--- src/rtl/emulador_teclado.sv ---
// Keypad press emulator: drives a scanned 4x4 keypad interface as if a key were
// pressed, with contact bounce, a stable hold and a release pause per key code.
module emulador_teclado #(
    parameter int unsigned REBOTE_CICLOS  = 4,
    parameter int unsigned PRESION_CICLOS = 64,
    parameter int unsigned PAUSA_CICLOS   = 16
) (
    input  logic       clk_i,
    input  logic       reset_i,
    input  logic [1:0] cuenta_i,
    input  logic       key_valid_i,
    input  logic [3:0] key_code_i,
    output logic       key_ready_o,
    output logic [3:0] pulso_teclas_o,
    output logic [1:0] dato_codificador_o,
    output logic       ocupado_o,
    output logic       tecla_fin_o
);

    typedef enum logic [1:0] {LIBRE, REBOTE, PRESION, PAUSA} estado_t;

    localparam logic [15:0] REBOTE_FIN  = 16'(REBOTE_CICLOS - 1);
    localparam logic [15:0] PRESION_FIN = 16'(PRESION_CICLOS - 1);
    localparam logic [15:0] PAUSA_FIN   = 16'(PAUSA_CICLOS - 1);

    estado_t     estado_reg;
    logic [15:0] cnt_reg;
    logic [3:0]  code_reg;
    logic        fin_reg;

    logic       coincide;
    logic [3:0] fila;
    logic [3:0] pulso;

    // First state at or after 'desde' whose length is nonzero; LIBRE when all are skipped.
    function automatic estado_t primer_estado(input estado_t desde);
        estado_t r;
        r = LIBRE;
        if (desde == REBOTE && REBOTE_CICLOS != 0)
            r = REBOTE;
        else if ((desde == REBOTE || desde == PRESION) && PRESION_CICLOS != 0)
            r = PRESION;
        else if (desde != LIBRE && PAUSA_CICLOS != 0)
            r = PAUSA;
        return r;
    endfunction

    always_ff @(posedge clk_i or negedge reset_i) begin
        if (!reset_i) begin
            estado_reg <= LIBRE;
            cnt_reg    <= 16'd0;
            code_reg   <= 4'h0;
            fin_reg    <= 1'b0;
        end else begin
            fin_reg <= 1'b0;
            case (estado_reg)
                LIBRE: begin
                    if (key_valid_i) begin
                        code_reg   <= key_code_i;
                        cnt_reg    <= 16'd0;
                        estado_reg <= primer_estado(REBOTE);
                        fin_reg    <= (primer_estado(REBOTE) == LIBRE);
                    end
                end
                REBOTE: begin
                    if (cnt_reg == REBOTE_FIN) begin
                        cnt_reg    <= 16'd0;
                        estado_reg <= primer_estado(PRESION);
                        fin_reg    <= (primer_estado(PRESION) == LIBRE);
                    end else begin
                        cnt_reg <= cnt_reg + 16'd1;
                    end
                end
                PRESION: begin
                    if (cnt_reg == PRESION_FIN) begin
                        cnt_reg    <= 16'd0;
                        estado_reg <= primer_estado(PAUSA);
                        fin_reg    <= (primer_estado(PAUSA) == LIBRE);
                    end else begin
                        cnt_reg <= cnt_reg + 16'd1;
                    end
                end
                PAUSA: begin
                    if (cnt_reg == PAUSA_FIN) begin
                        cnt_reg    <= 16'd0;
                        estado_reg <= LIBRE;
                        fin_reg    <= 1'b1;
                    end else begin
                        cnt_reg <= cnt_reg + 16'd1;
                    end
                end
                default: begin
                    cnt_reg    <= 16'd0;
                    estado_reg <= LIBRE;
                end
            endcase
        end
    end

    // Row lines follow the scanned column combinationally so a column change shows at once.
    assign coincide = (cuenta_i == code_reg[1:0]);
    assign fila     = 4'b0001 << code_reg[3:2];

    always_comb begin
        pulso = 4'b0000;
        case (estado_reg)
            REBOTE:  if (coincide && !cnt_reg[0]) pulso = fila;
            PRESION: if (coincide) pulso = fila;
            default: pulso = 4'b0000;
        endcase
    end

    assign key_ready_o        = (estado_reg == LIBRE);
    assign ocupado_o          = (estado_reg != LIBRE);
    assign pulso_teclas_o     = pulso;
    assign dato_codificador_o = (pulso != 4'b0000) ? code_reg[3:2] : 2'b00;
    assign tecla_fin_o        = fin_reg;

endmodule

--- config.mk ---
export PLATFORM = ihp-sg13g2
export DESIGN_NAME = emulador_teclado
export DESIGN_NICKNAME = d
export VERILOG_FILES = /design/src/rtl/emulador_teclado.sv
export SDC_FILE = /design/constraint.sdc
export NUM_CORES = 1
export LEC_CHECK = 0
export BUFFER_PORTS_ARGS = -buffer_cell sg13g2_buf_2
export CORE_AREA = 20 20 96 99
export DETAILED_ROUTE_END_ITERATION = 10
export DIE_AREA = 0 0 116 119
export GPL_ROUTABILITY_DRIVEN = 1
export PLACE_DENSITY = 0.68
export SYNTH_ARGS = -nofsm -noshare
export SYNTH_HDL_FRONTEND = slang
export SYNTH_SLANG_ARGS = --single-unit
--- constraint.sdc ---
create_clock -name clk_i -period 2.3 [get_ports clk_i]
set_input_delay 0.115 -clock clk_i [delete_from_list [all_inputs] [get_ports clk_i]]
set_output_delay 0.115 -clock clk_i [all_outputs]
set_load 0.02 [all_outputs]
Yosys cells after proc, flatten, opt, wreduce, memory -nomap -nowiden
Index checks and enable logic that the tools add are counted.

word-level totals
  register bits = 23
  latch bits = 0
  memory bits (writable) = 0
  bits in read-only memories = 0
  output and inout port bits = 9
  word-level logic and storage cells = 41
  memories kept = 0

operators by class
  add/subtract/negate cells = 1
  multipliers = 0
  div/mod/pow operators = 0
  magnitude comparators = 0
  eq/ne operators = 11
  shift-type cells = 1
  mux-type cells = 16
  bitwise operators = 0
  reduce and logical (&&, ||, !) cells = 8

operators by type and width
  operator               number
  $mux 16                4
  $pmux 16 s4            1
  $add 16x1->16 const B  1
  $eq 16x2->1 const B    1
  $eq 16x4->1 const B    1
  $eq 16x6->1 const B    1
  $mux 2                 5
  $mux 4                 2
  $ne 2x2->1 const B     4
  $pmux 2 s4             1
  $pmux 4 s2             1
  $eq 2x2->1 const B     2
  $reduce_and 4->1       1
  $reduce_bool 4->1      1
  $shl 1x2->4 const A    1
  $reduce_or 3->1        1
  $eq 2x1->1 const B     1
  $eq 2x2->1             1
  $logic_not 2->1        1
  $pmux 1 s2             1
  $reduce_and 2->1       1
  $reduce_bool 2->1      1
  $logic_and 1x1->1      1
  $logic_not 1->1        1
  $mux 1                 1

Longest topological paths before layout
Gate-level depths: netlist of run 1.

  depth after elaboration = 6
  gate-level depth with buffers = 8
  mapped depth without buffers = 5

Worst setup path after synthesis of run 1
OpenSTA, ideal clock, no wires.

  path type = register -> register
  start point = reg cnt_reg[3]
  end point = reg cnt_reg[15]
  library setup time = 122 ps
  arrival time = 962 ps
  setup slack = 1216 ps
  stages on the path, launching flop included = 6
  path buffers = 1
  path through = dfrbpq_1 nand4_1 buf_4 or4_2 nor3_2 mux2_1

between the ends
  word-level cells in the longest chain between the ends = 3
  elaborated cells on any way between the ends = 8

RTL lines
  what                                         line        source
  from (decl)                                  27          logic [15:0] cnt_reg;
  from (signal assigned)                       71          cnt_reg <= cnt_reg + 16'd1;
  from (signal assigned)                       80          cnt_reg <= cnt_reg + 16'd1;
  from (signal assigned)                       89          cnt_reg <= cnt_reg + 16'd1;
  $add 16x1->16, or another cell as far along  71, 80, 89
  $mux 16, on equally long branches            84, 66, 75
  $pmux 16 s4 *                                56          case (estado_reg)

Mark *: on every way between the ends. The rest lies on a longest branch, timed or not.
A chain may end at the register's enable or synchronous reset.

Worst setup path after layout of run 1
  start point = reg estado_reg[1]
  end point = out pulso_teclas_o[3]

between the ends
  word-level cells in the longest chain between the ends = 2
  elaborated cells on any way between the ends = 3

RTL lines
  what                                      line  source
  from (decl)                               26    estado_t estado_reg;
  from (signal assigned)                    61    estado_reg <= primer_estado(REBOTE);
  from (signal assigned)                    68    estado_reg <= primer_estado(PRESION);
  from (signal assigned)                    77    estado_reg <= primer_estado(PAUSA);
  $eq 2x2->1 or $eq 2x1->1 (tied branches)  106   case (estado_reg)
  $pmux 4 s2 *                              106
  to (decl)                                 14    output logic [3:0] pulso_teclas_o,

Marked as above.

==> results of run 1 <==
## worst max-delay path by stage
stage                             start           endpoint  slack, ns  cells after the start
final                     estado_reg[1]  pulso_teclas_o[3]       0.97                      6
after detailed placement     cnt_reg[3]         cnt_reg[9]       1.04                      5
after global placement       cnt_reg[3]         cnt_reg[6]       1.05                      5
after CTS                 estado_reg[1]  pulso_teclas_o[2]       0.95                      6
after floorplan              cnt_reg[3]        cnt_reg[15]       1.22                      5
after global routing      estado_reg[1]  pulso_teclas_o[2]       0.82                      6
## worst reg2reg max path, stage delays in order (launching register included)
cell	delay, ns
dfrbpq_1	0.26
nand4_1	0.26
buf_1	0.19
nor4_2	0.18
nand3_1	0.13
mux2_1	0.15
## per-stage QoR
stage	cell area, sq um	instances	util (%)
finish	2670	176	46.5
global route	2670	176	46.5
CTS	2670	176	46.5
detailed placement	2590	170	45.2
global placement	2590	170	45.2
floorplan	2500	152	-
## cell families (layout without fill, tap and decap cells)
group | Yosys count | in the layout
AOI/OAI and AO/OA | 30 | 30
DFF | 23 | 23
and+or+nand+nor | 64 | 64
xor gates and xnor gates | 2 | 2
buffers and inverters | 21 | 45
muxes | 12 | 12
## cell type report
class                      instances  area share, %
clock inverter                     1          0.204
sequential                        23           42.2
clock buffer                       5           2.72
inverter                          12           2.65
multi-input combinational        108           43.7
timing repair buffer              27           8.50
## layout by cell type, fill, tap and decap left out, types with 2 or more instances in the layout
cell type,instances
xnor2_1,2
a21oi_1,11
nand4_1,4
nand2_1,8
nor3_1,8
nor3_2,2
nand3_1,10
nor2_1,13
nor4_1,5
mux2_1,11
dfrbpq_1,23
a21o_1,3
or2_1,2
buf_1,10
and2_1,3
o21ai_1,15
buf_4,5
or4_1,2
nor4_2,2
inv_1,12
buf_2,17
nand3b_1,2
## routing by layer
layer   vias to the layer above  global-route usage [%]  routed length [um]
Metal1                      604                       -                   -
Metal2                      527                    11.5                2120
Metal3                       35                    7.13                2000
Metal4                        0                   0.283                 194
Metal5                        -                       0                   0
## power groups by stage
stage / sequential (mW) / combinational [mW] / clock, mW
after floorplan: 0.521 / 0.00333 / 0
after global placement: 0.520 / 0.0130 / 0
after detailed placement: 0.520 / 0.0133 / 0
after CTS: 0.514 / 0.0132 / 0.172
after global routing: 0.514 / 0.0144 / 0.184
final: 0.514 / 0.0129 / 0.167
==> metrics.md, run 1 <==
| Metric | Value |
|---|---|
| Nets@finish | 186 |
| Die area | 13800 sq um |
| CP arrival | 1.22 ns |
| Filler cell count | 354 |
| Max-fanout violation count | 0 |
| Aggregate global-route resource usage | 4.57% |
| Overall Power | 694 uW |
| Worst Clk Skew | 0.00346 ns |
| Initial Util | 43.5% |
| Max-Cap Viols | 0 |
| Clk slew on worst S/H paths | 0.05 ns |
| Crit end category | primary output |
| Max reg flops | 16 |
| Clk root buf | buf_4 |
| XOR/XNOR Fraction of Synth Area | 1.16% |
| Drt total wl | 4310 um |
| CP delay by family, top | simple AND/OR/NAND/NOR gates |
| Final period util | 58.0% |
| Hold_buf cts | 0 |
| Most used DFF post-synth | dfrbpq_1 |
| Hold Slack | 0.114 ns |
| Crit Reg-Reg Endpoint | cnt_reg[9] |
| Mapped cell area | 2500 sq um |
| DR pass1 iterations | 4 |
| Post-route ant nets | 0 |
| Die Ht | 119 um |
| Cts repair resizes | 0 |
| Critical Path Start Type | register |
| Mux cell area share after synthesis | 8.79% |
| Number of clock sinks | 23 |
| CORE AREA | 5730 sq um |
| Sw Pwr | 92.8 uW |
| Setup Crit Path Kind | register to primary output |
| Pin count of the biggest net entering global routing | 9 |
| WP data required | 2.18 ns |
| Critical path peak fanout | 8 |
| Post-place setup slack | 1.04 ns |
| DR vias/cell | 6.63 |
| Post-route DRC violation count | 0 |
| Clock buffer depth | 2 |
| Synth cell count leaders | dfrbpq_1 (23), o21ai_1 (15), nor2_1 (13) |
| Min-Delay Path Class | input pin to asynchronous set/reset pin |
| Vias | 1166 |
| Grt ovf | 0 |
| Dpl hpwl | 3330 um |
| Main combinational cell family by area after synthesis | simple AND/OR/NAND/NOR gates |
| Chip width | 116 um |
| Top cells by area, synth | dfrbpq_1 (45%), mux2_1 (8.0%), o21ai_1 (5.5%) |
| 1st-iter DRT viols | 133 |
| Tmin final | 1.33 ns |
| Initial antenna violation count | 0 |
| GP Congestion | 0.551 |
| Setup tns final | 0 ns |
| Fin. max-slew vios | 0 |
| Vias in the first global route | 1195 |
| Register Area | 1130 sq um |
| Share of the synthesized area in the top cell type | 45.1% |
| Syn_area_per_cell | 16.4 sq um |
| Cell Pwr Density | 260 nW/um^2 |
| Post-synthesis sequential area ratio | 45.1% |
| # IOs | 18 |
| Post-CTS Setup Bufs | 0 |
| R2R depth | 5 |
| Fmax | 750 MHz |
| Final worst slack | 0.966 ns |
| Slowest CP cell | dfrbpq_1 |
| Area of the multi-input gates | 1160 sq um |
| LEAKAGE | 200 nW |
| Port Buffers | 17 |
| Status | complete, no violations |
| Global-route wire length before repair | 7130 um |
| Seq pwr share | 74.1% |
| Rel. slew slack | 89.1% |
| Tapcells inserted | 0 |
| Final hold vios | 0 |
| Worst r2r src | cnt_reg[3] |
| Post-synthesis compound-gate area fraction | 11.4% |
| Buf/Inv on CP | 2 |
| Yosys cell types | 28 |
| Number of CTS-inserted buffers | 5 |
| Part of the power in the clock network | 24.0% |
| Slew at the pin closest to its max-slew limit | 0.273 ns |
| Simple-gate share of the synthesized area | 25.3% |
| Yosys warning total | 1 |
| H-tree lvl count | 2 |
| Count leader, synth | dfrbpq_1 |
| #FFs+latches synth | 23 |
| Syn-to-layout area delta | 6.83% |
| Reg2reg setup slack | 1.01 ns |
| Critical path's largest stage delay | 0.21 ns |
| Switch share | 13.4% |
| Synthesized net count | 161 |
| Synth area leader | dfrbpq_1 |
| WL/cell | 24.5 um |
| Antenna Cells | 0 |
| TritonCTS clock tree | done |
| Share of layout cells above drive strength 1 | 17.0% |
| Final-report setup violation count | 0 |
| CP Cell Sequence | buf_1 -> nor2_1 -> mux2_1 -> nand3_1 -> nor3_1 -> buf_2 |
| Site Rows | 20 |
| Worst vdd ir | 2.07 mV |
| Syn Inst Count | 152 |
| Int Pwr | 601 uW |
| Worst skew pair latency | 0.19 ns |
| RSZ-0062 raised after global routing | no |
| Comb pwr share | 1.9% |
No activity file was read; power rests on OpenSTA's default activity.
==> run 2, diff against run 1 <==
==> constraint.sdc (replaced) <==
create_clock -name clk_i -period 1.26 [get_ports clk_i]
set_input_delay 0.063 -clock clk_i [delete_from_list [all_inputs] [get_ports clk_i]]
set_output_delay 0.063 -clock clk_i [all_outputs]
set_load 0.02 [all_outputs]
==> run 2 against run 1 <==
First-iteration DRC count decreased by 0.75%; design area is 3.2% higher; register-to-register slack got worse by 0.89 ns; global-route usage about the same; die area did not move; critical path depth stayed put; combinational power increased by 84%; clock skew increased by 0.0024 ns; routed wire length increased by 1.1%; sequential power increased by 83%; non-clock buffer count up 10; critical endpoint unchanged.
==> metrics.md, run 2 (synthesis gave the netlist of run 1 again) <==
| Metric | Value |
|---|---|
| Final hold vios | 0 (unchanged) |
| WP data required | 1.20 ns (-0.98 ns) |
| Max-fanout violation count | 0 (unchanged) |
| Rel. slew slack | 90.0% (+0.86 points) |
| Crit end category | primary output |
| Fin. max-slew vios | 0 (unchanged) |
| Max reg flops | 16 (unchanged) |
| RSZ-0062 raised after global routing | no |
| Nets@finish | 196 (+5.4%) |
| Setup tns final | 0 ns (unchanged) |
| CP arrival | 1.09 ns (-0.13 ns) |
| Initial Util | 43.5% (unchanged) |
| Antenna Cells | 0 (unchanged) |
| Setup Crit Path Kind | register to primary output |
| Final-report setup violation count | 0 (unchanged) |
| Site Rows | 20 (unchanged) |
| Filler cell count | 345 (-2.5%) |
| Final period util | 91.4% |
| LEAKAGE | 197 nW (-1.6%) |
| Tmin final | 1.15 ns |
| Overall Power | 1.26 mW (+82%) |
| Share of layout cells above drive strength 1 | 18.3% (+1.2 points) |
| Worst vdd ir | 2.70 mV (+30%) |
| Fmax | 868 MHz |
| Number of CTS-inserted buffers | 5 (unchanged) |
| Tapcells inserted | 0 (unchanged) |
| CORE AREA | 5730 sq um (unchanged) |
| Clk slew on worst S/H paths | 0.04 ns (about the same) |
| TritonCTS clock tree | done |
| Post-route DRC violation count | 0 (unchanged) |
| Final worst slack | 0.108 ns (-0.858 ns) |
| Dpl hpwl | 3500 um (+5.1%) |
| H-tree lvl count | 2 (unchanged) |
| GP Congestion | 0.552 (+0.22%) |
| Worst Clk Skew | 0.00584 ns (+0.00238 ns) |
| Critical Path Start Type | register |
| Worst skew pair latency | 0.19 ns (about the same) |
| WHS Path Cells | 2 |
| Global-route wire length before repair | 7020 um (-1.5%) |
| Chip width | 116 um (unchanged) |
| Aggregate global-route resource usage | 4.53% (-0.037 points) |
| Hold Slack | 0.0723 ns (-0.0415 ns) |
| Most common cell after layout, fill and taps aside | dfrbpq_1 |
| Die Ht | 119 um (unchanged) |
| Clk root buf | buf_4 |
| # IOs | 18 (unchanged) |
| 1st-iter DRT viols | 132 (-0.75%) |
| Cell Pwr Density | 459 nW/um^2 (+77%) |
| Worst r2r src | estado_reg[1] |
| Max-Cap Viols | 0 (unchanged) |
| Crit Reg-Reg Endpoint | cnt_reg[9] |
| DR pass1 iterations | 4 (unchanged) |
| Vias in the first global route | 1150 (-3.8%) |
| Post-route ant nets | 0 (unchanged) |
| Hold_sp | key_code_i[3] |
| Pin count of the biggest net entering global routing | 9 (unchanged) |
| Grt ovf | 0 (unchanged) |
| Number of clock sinks | 23 (unchanged) |
| Vias | 1214 (+4.1%) |
| Clock buffer depth | 2 (unchanged) |
| Die area | 13800 sq um (unchanged) |
| Hold EP | code_reg[3] |
| Drt total wl | 4360 um (+1.1%) |
| Hold_buf cts | 0 (unchanged) |
| Post-place setup slack | 0.0797 ns (-0.958 ns) |
| DR vias/cell | 6.53 (-1.5%) |
| Slew at the pin closest to its max-slew limit | 0.252 ns (-0.0215 ns) |
| Initial antenna violation count | 0 (unchanged) |
| WL/cell | 23.4 um (-4.3%) |
| Most frequent cells in the layout | dfrbpq_1 (22), buf_2 (19), buf_1 (17), o21ai_1 (15), nor2_1 (13) |
| Critical path peak fanout | 6 (-2) |
| Min-Delay Path Class | input pin to register |
| Status | complete, no violations |
| Reg2reg setup slack | 0.12 ns (-0.89 ns) |
| Port Buffers | 17 (unchanged) |
| R2R depth | 5 (unchanged) |
| Syn-to-layout area delta | 10.2% |
## run 2: worst max path at each step
| stage | start | end | slack [ns] | cells past startpoint |
|---|---|---|---|---|
| 2_1_floorplan | cnt_reg[3] | cnt_reg[15] | 0.18 | 5 |
| 3_3_place_gp | cnt_reg[1] | cnt_reg[9] | 0.13 | 5 |
| 3_5_place_dp | cnt_reg[1] | cnt_reg[9] | 0.08 | 5 |
| 4_1_cts | cnt_reg[1] | cnt_reg[9] | 0.06 | 5 |
| 5_1_grt | cnt_reg[0] | pulso_teclas_o[3] | 0.03 | 7 |
| 6_report | estado_reg[0] | pulso_teclas_o[3] | 0.11 | 6 |
## run 2: layer usage
metal   up-vias  wire [um]  track usage (%)  share of wire, %
Metal1      630          -                -                 -
Metal2      552       2180             12.1                50
Metal3       32       1960             6.82                45
Metal4        0        218                0               5.0
Metal5        -          0                0                 0
## run 2: critical path, stage by stage (launching register included)
cell	delay, ns
dfrbpq_2	0.21
buf_2	0.11
mux2_1	0.15
nand3_1	0.09
buf_4	0.10
nor3_1	0.10
buf_2	0.13
## run 2: repair_timing
action | in CTS | in global routing
pin swaps | 0 | 1
endpoints found under the setup margin | 1 | 5
setup buffers | 1 | 1
gates resized for setup | 0 | 3
gates cloned | 0 | 0
## run 2: power breakdown
part,internal [mW],total [mW],switching (mW)
sequential,0.939,0.939,0
clock,0.149,0.301,0.152
combinational,0.00919,0.0237,0.0145
total,1.10,1.26,0.167
## run 2: area by class of cell
class	count	area, sq um	share of cell area [%]
Clock buffer	5	72.6	2.64
Inverter	12	70.8	2.57
Multi-Input combinational cell	108	1160	42.3
Timing Repair Buffer	37	310	11.3
Clock inverter	1	5.44	0.198
Sequential cell	23	1130	41.0
## run 2: per-stage QoR
step	utilization (%)	instance area, sq um	cells
CTS	47.8	2740	185
global route	48.0	2750	186
floorplan	-	2500	152
detailed placement	46.2	2650	178
global placement	46.2	2650	178
finish	48.0	2750	186
==> run 3, diff against run 2 <==
--- a/config.mk
+++ b/config.mk
@@ -10,7 +10,7 @@
 export DETAILED_ROUTE_END_ITERATION = 10
 export DIE_AREA = 0 0 116 119
 export GPL_ROUTABILITY_DRIVEN = 1
-export PLACE_DENSITY = 0.68
+export PLACE_DENSITY = 0.71
 export SYNTH_ARGS = -nofsm -noshare
 export SYNTH_HDL_FRONTEND = slang
 export SYNTH_SLANG_ARGS = --single-unit
==> run 3 against run 2 <==
Global-route usage is 0.13 points higher; sequential cell count stayed put; clock power is 2% higher; largest cell class unchanged; highest routed layer is now Metal5.
==> metrics.md, run 3 (synthesis gave the netlist of run 1 again) <==
| Metric | Value |
|---|---|
| Syn-to-layout area delta | 10.1% |
| TritonCTS clock tree | done |
| Hold_buf cts | 0 (unchanged) |
| RSZ-0062 raised after global routing | no |
| Max-fanout violation count | 0 (unchanged) |
| Port Buffers | 17 (unchanged) |
| Number of CTS-inserted buffers | 5 (unchanged) |
| Pin count of the biggest net entering global routing | 9 (unchanged) |
| WL/cell | 24.9 um (+6.1%) |
| DR vias/cell | 6.73 (+3.0%) |
| Fmax | 842 MHz (-3.0%) |
| Max reg flops | 16 (unchanged) |
| Crit. Startpoint | cnt_reg[6] |
| Cell Pwr Density | 463 nW/um^2 (+0.81%) |
| Drt total wl | 4530 um (+3.8%) |
| DR pass1 iterations | 4 (unchanged) |
| Post-place setup slack | 0.0493 ns (-0.0304 ns) |
| Worst vdd ir | 2.96 mV (+9.8%) |
| Site Rows | 20 (unchanged) |
| GP Congestion | 0.543 (-1.7%) |
| Dpl hpwl | 3490 um (about the same) |
| Critical Path Start Type | register |
| Global-route wire length before repair | 7140 um (+1.6%) |
| Number of clock sinks | 23 (unchanged) |
| Most frequent cells in the layout | dfrbpq_1 (20), buf_2 (19), o21ai_1 (15), buf_1 (13) |
| H-tree lvl count | 2 (unchanged) |
| Vias in the first global route | 1167 (+1.5%) |
| Worst Clk Skew | 0.00537 ns (-0.000472 ns) |
| Setup Crit Path Kind | register to register |
| Final worst slack | 0.0728 ns (-0.0351 ns) |
| Clk slew on worst S/H paths | 0.05 ns (about the same) |
| Post-route DRC violation count | 0 (unchanged) |
| Nets@finish | 192 (-2.0%) |
| Initial Util | 43.5% (unchanged) |
| Hold Slack | 0.0695 ns (-0.00278 ns) |
| Finished Core Util | 47.9% (-0.063 points) |
| Grt ovf | 0 (unchanged) |
| Die Ht | 119 um (unchanged) |
| Hold_sp | key_code_i[3] |
| Slew at the pin closest to its max-slew limit | 0.277 ns (+0.0255 ns) |
| Fin area | 2750 sq um (-0.13%) |
| Tmin final | 1.19 ns (+0.0351 ns) |
| # IOs | 18 (unchanged) |
| Crit end category | register |
| Min-Delay Path Class | input pin to register |
| Most common cell after layout, fill and taps aside | dfrbpq_1 |
| Chip width | 116 um (unchanged) |
| Slowest CP cell | nor4_2 |
| Clock buffer depth | 2 (unchanged) |
| Final-report setup violation count | 0 (unchanged) |
| Clk root buf | buf_4 |
| CP arrival | 1.26 ns (+0.17 ns) |
| 1st-iter DRT viols | 93 (-30%) |
| Share of layout cells above drive strength 1 | 21.4% (+3.1 points) |
| Post-route ant nets | 0 (unchanged) |
| Status | complete, no violations |
| Worst skew pair latency | 0.19 ns (about the same) |
| Buf/Inv on CP | 0 (-3) |
| CP delay by family, top | simple AND/OR/NAND/NOR gates |
| Critical path's largest stage delay | 0.29 ns (+0.08 ns) |
| Max-Cap Viols | 0 (unchanged) |
| Aggregate global-route resource usage | 4.66% (+0.13 points) |
| Rel. slew slack | 89.0% (-1.0 points) |
| Initial antenna violation count | 0 (unchanged) |
| Vias | 1224 (+0.82%) |
| CP Cell Sequence | nand4_1 -> nor4_2 -> nand3_1 -> mux2_1 |
| Fin. max-slew vios | 0 (unchanged) |
| Critical path peak fanout | 6 (unchanged) |
| WP data required | 1.34 ns (+0.14 ns) |
| Final period util | 94.2% (+2.8 points) |
| LEAKAGE | 201 nW (+2.2%) |
| Final hold vios | 0 (unchanged) |
| Die area | 13800 sq um (unchanged) |
| Tapcells inserted | 0 (unchanged) |
| Antenna Cells | 0 (unchanged) |
| Worst r2r src | cnt_reg[6] |
| CORE AREA | 5730 sq um (unchanged) |
| DP Area | 2620 sq um (-1.1%) |
| Setup tns final | 0 ns (unchanged) |
[run 3: changes by cell type in the layout (fill, tap and decap cells not counted), sizes merged]
cell  change
buf       -4
[run 3: worst paths after layout]
kind | slack, ns | cells after the start | endpoint
max | 0.07 | 4 | cnt_reg[12]
min | 0.07 | 2 | code_reg[3]
max reg2reg | 0.07 | 4 | cnt_reg[12]
min reg2reg | 0.31 | 1 | cnt_reg[1]
max in group asynchronous | 0.88 | 2 | cnt_reg[6]
min in group asynchronous | 0.09 | 1 | cnt_reg[8]
[run 3: area by class of cell]
cell class | instances | area, sq um
Multi-Input combinational cell | 108 | 1190
Inverter | 12 | 70.8
Clock buffer | 5 | 72.6
Fill cell | 336 | 2980
Timing Repair Buffer | 33 | 281
Clock inverter | 1 | 5.44
Sequential cell | 23 | 1130
[run 3: through the flow]
step | std cells | power [mW]
floorplan | 152 | 0.956
global placement | 174 | 0.973
detailed placement | 174 | 0.974
CTS | 181 | 1.28
global route | 182 | 1.31
finish | 182 | 1.27
[run 3: routing by layer]
metal | vias up | part of all wire (%) | routed length [um] | GRT usage, %
Metal1 | 618 | - | - | -
Metal2 | 566 | 53 | 2410 | 12.5
Metal3 | 38 | 42 | 1900 | 6.80
Metal4 | 2 | 4.5 | 205 | 0.141
Metal5 | - | 0.24 | 11 | 0
[run 3: repair_timing]
action,in CTS,in global routing
pin swaps,0,1
setup endpoints to repair,1,9
endpoints found under the hold margin,0,0
setup buffers,1,1
resized for setup,0,8
cloned,0,0
[run 3: where the power goes]
part	internal, mW	switching, mW
clock network	0.149	0.158
registers	0.942	0
logic	0.00920	0.0146
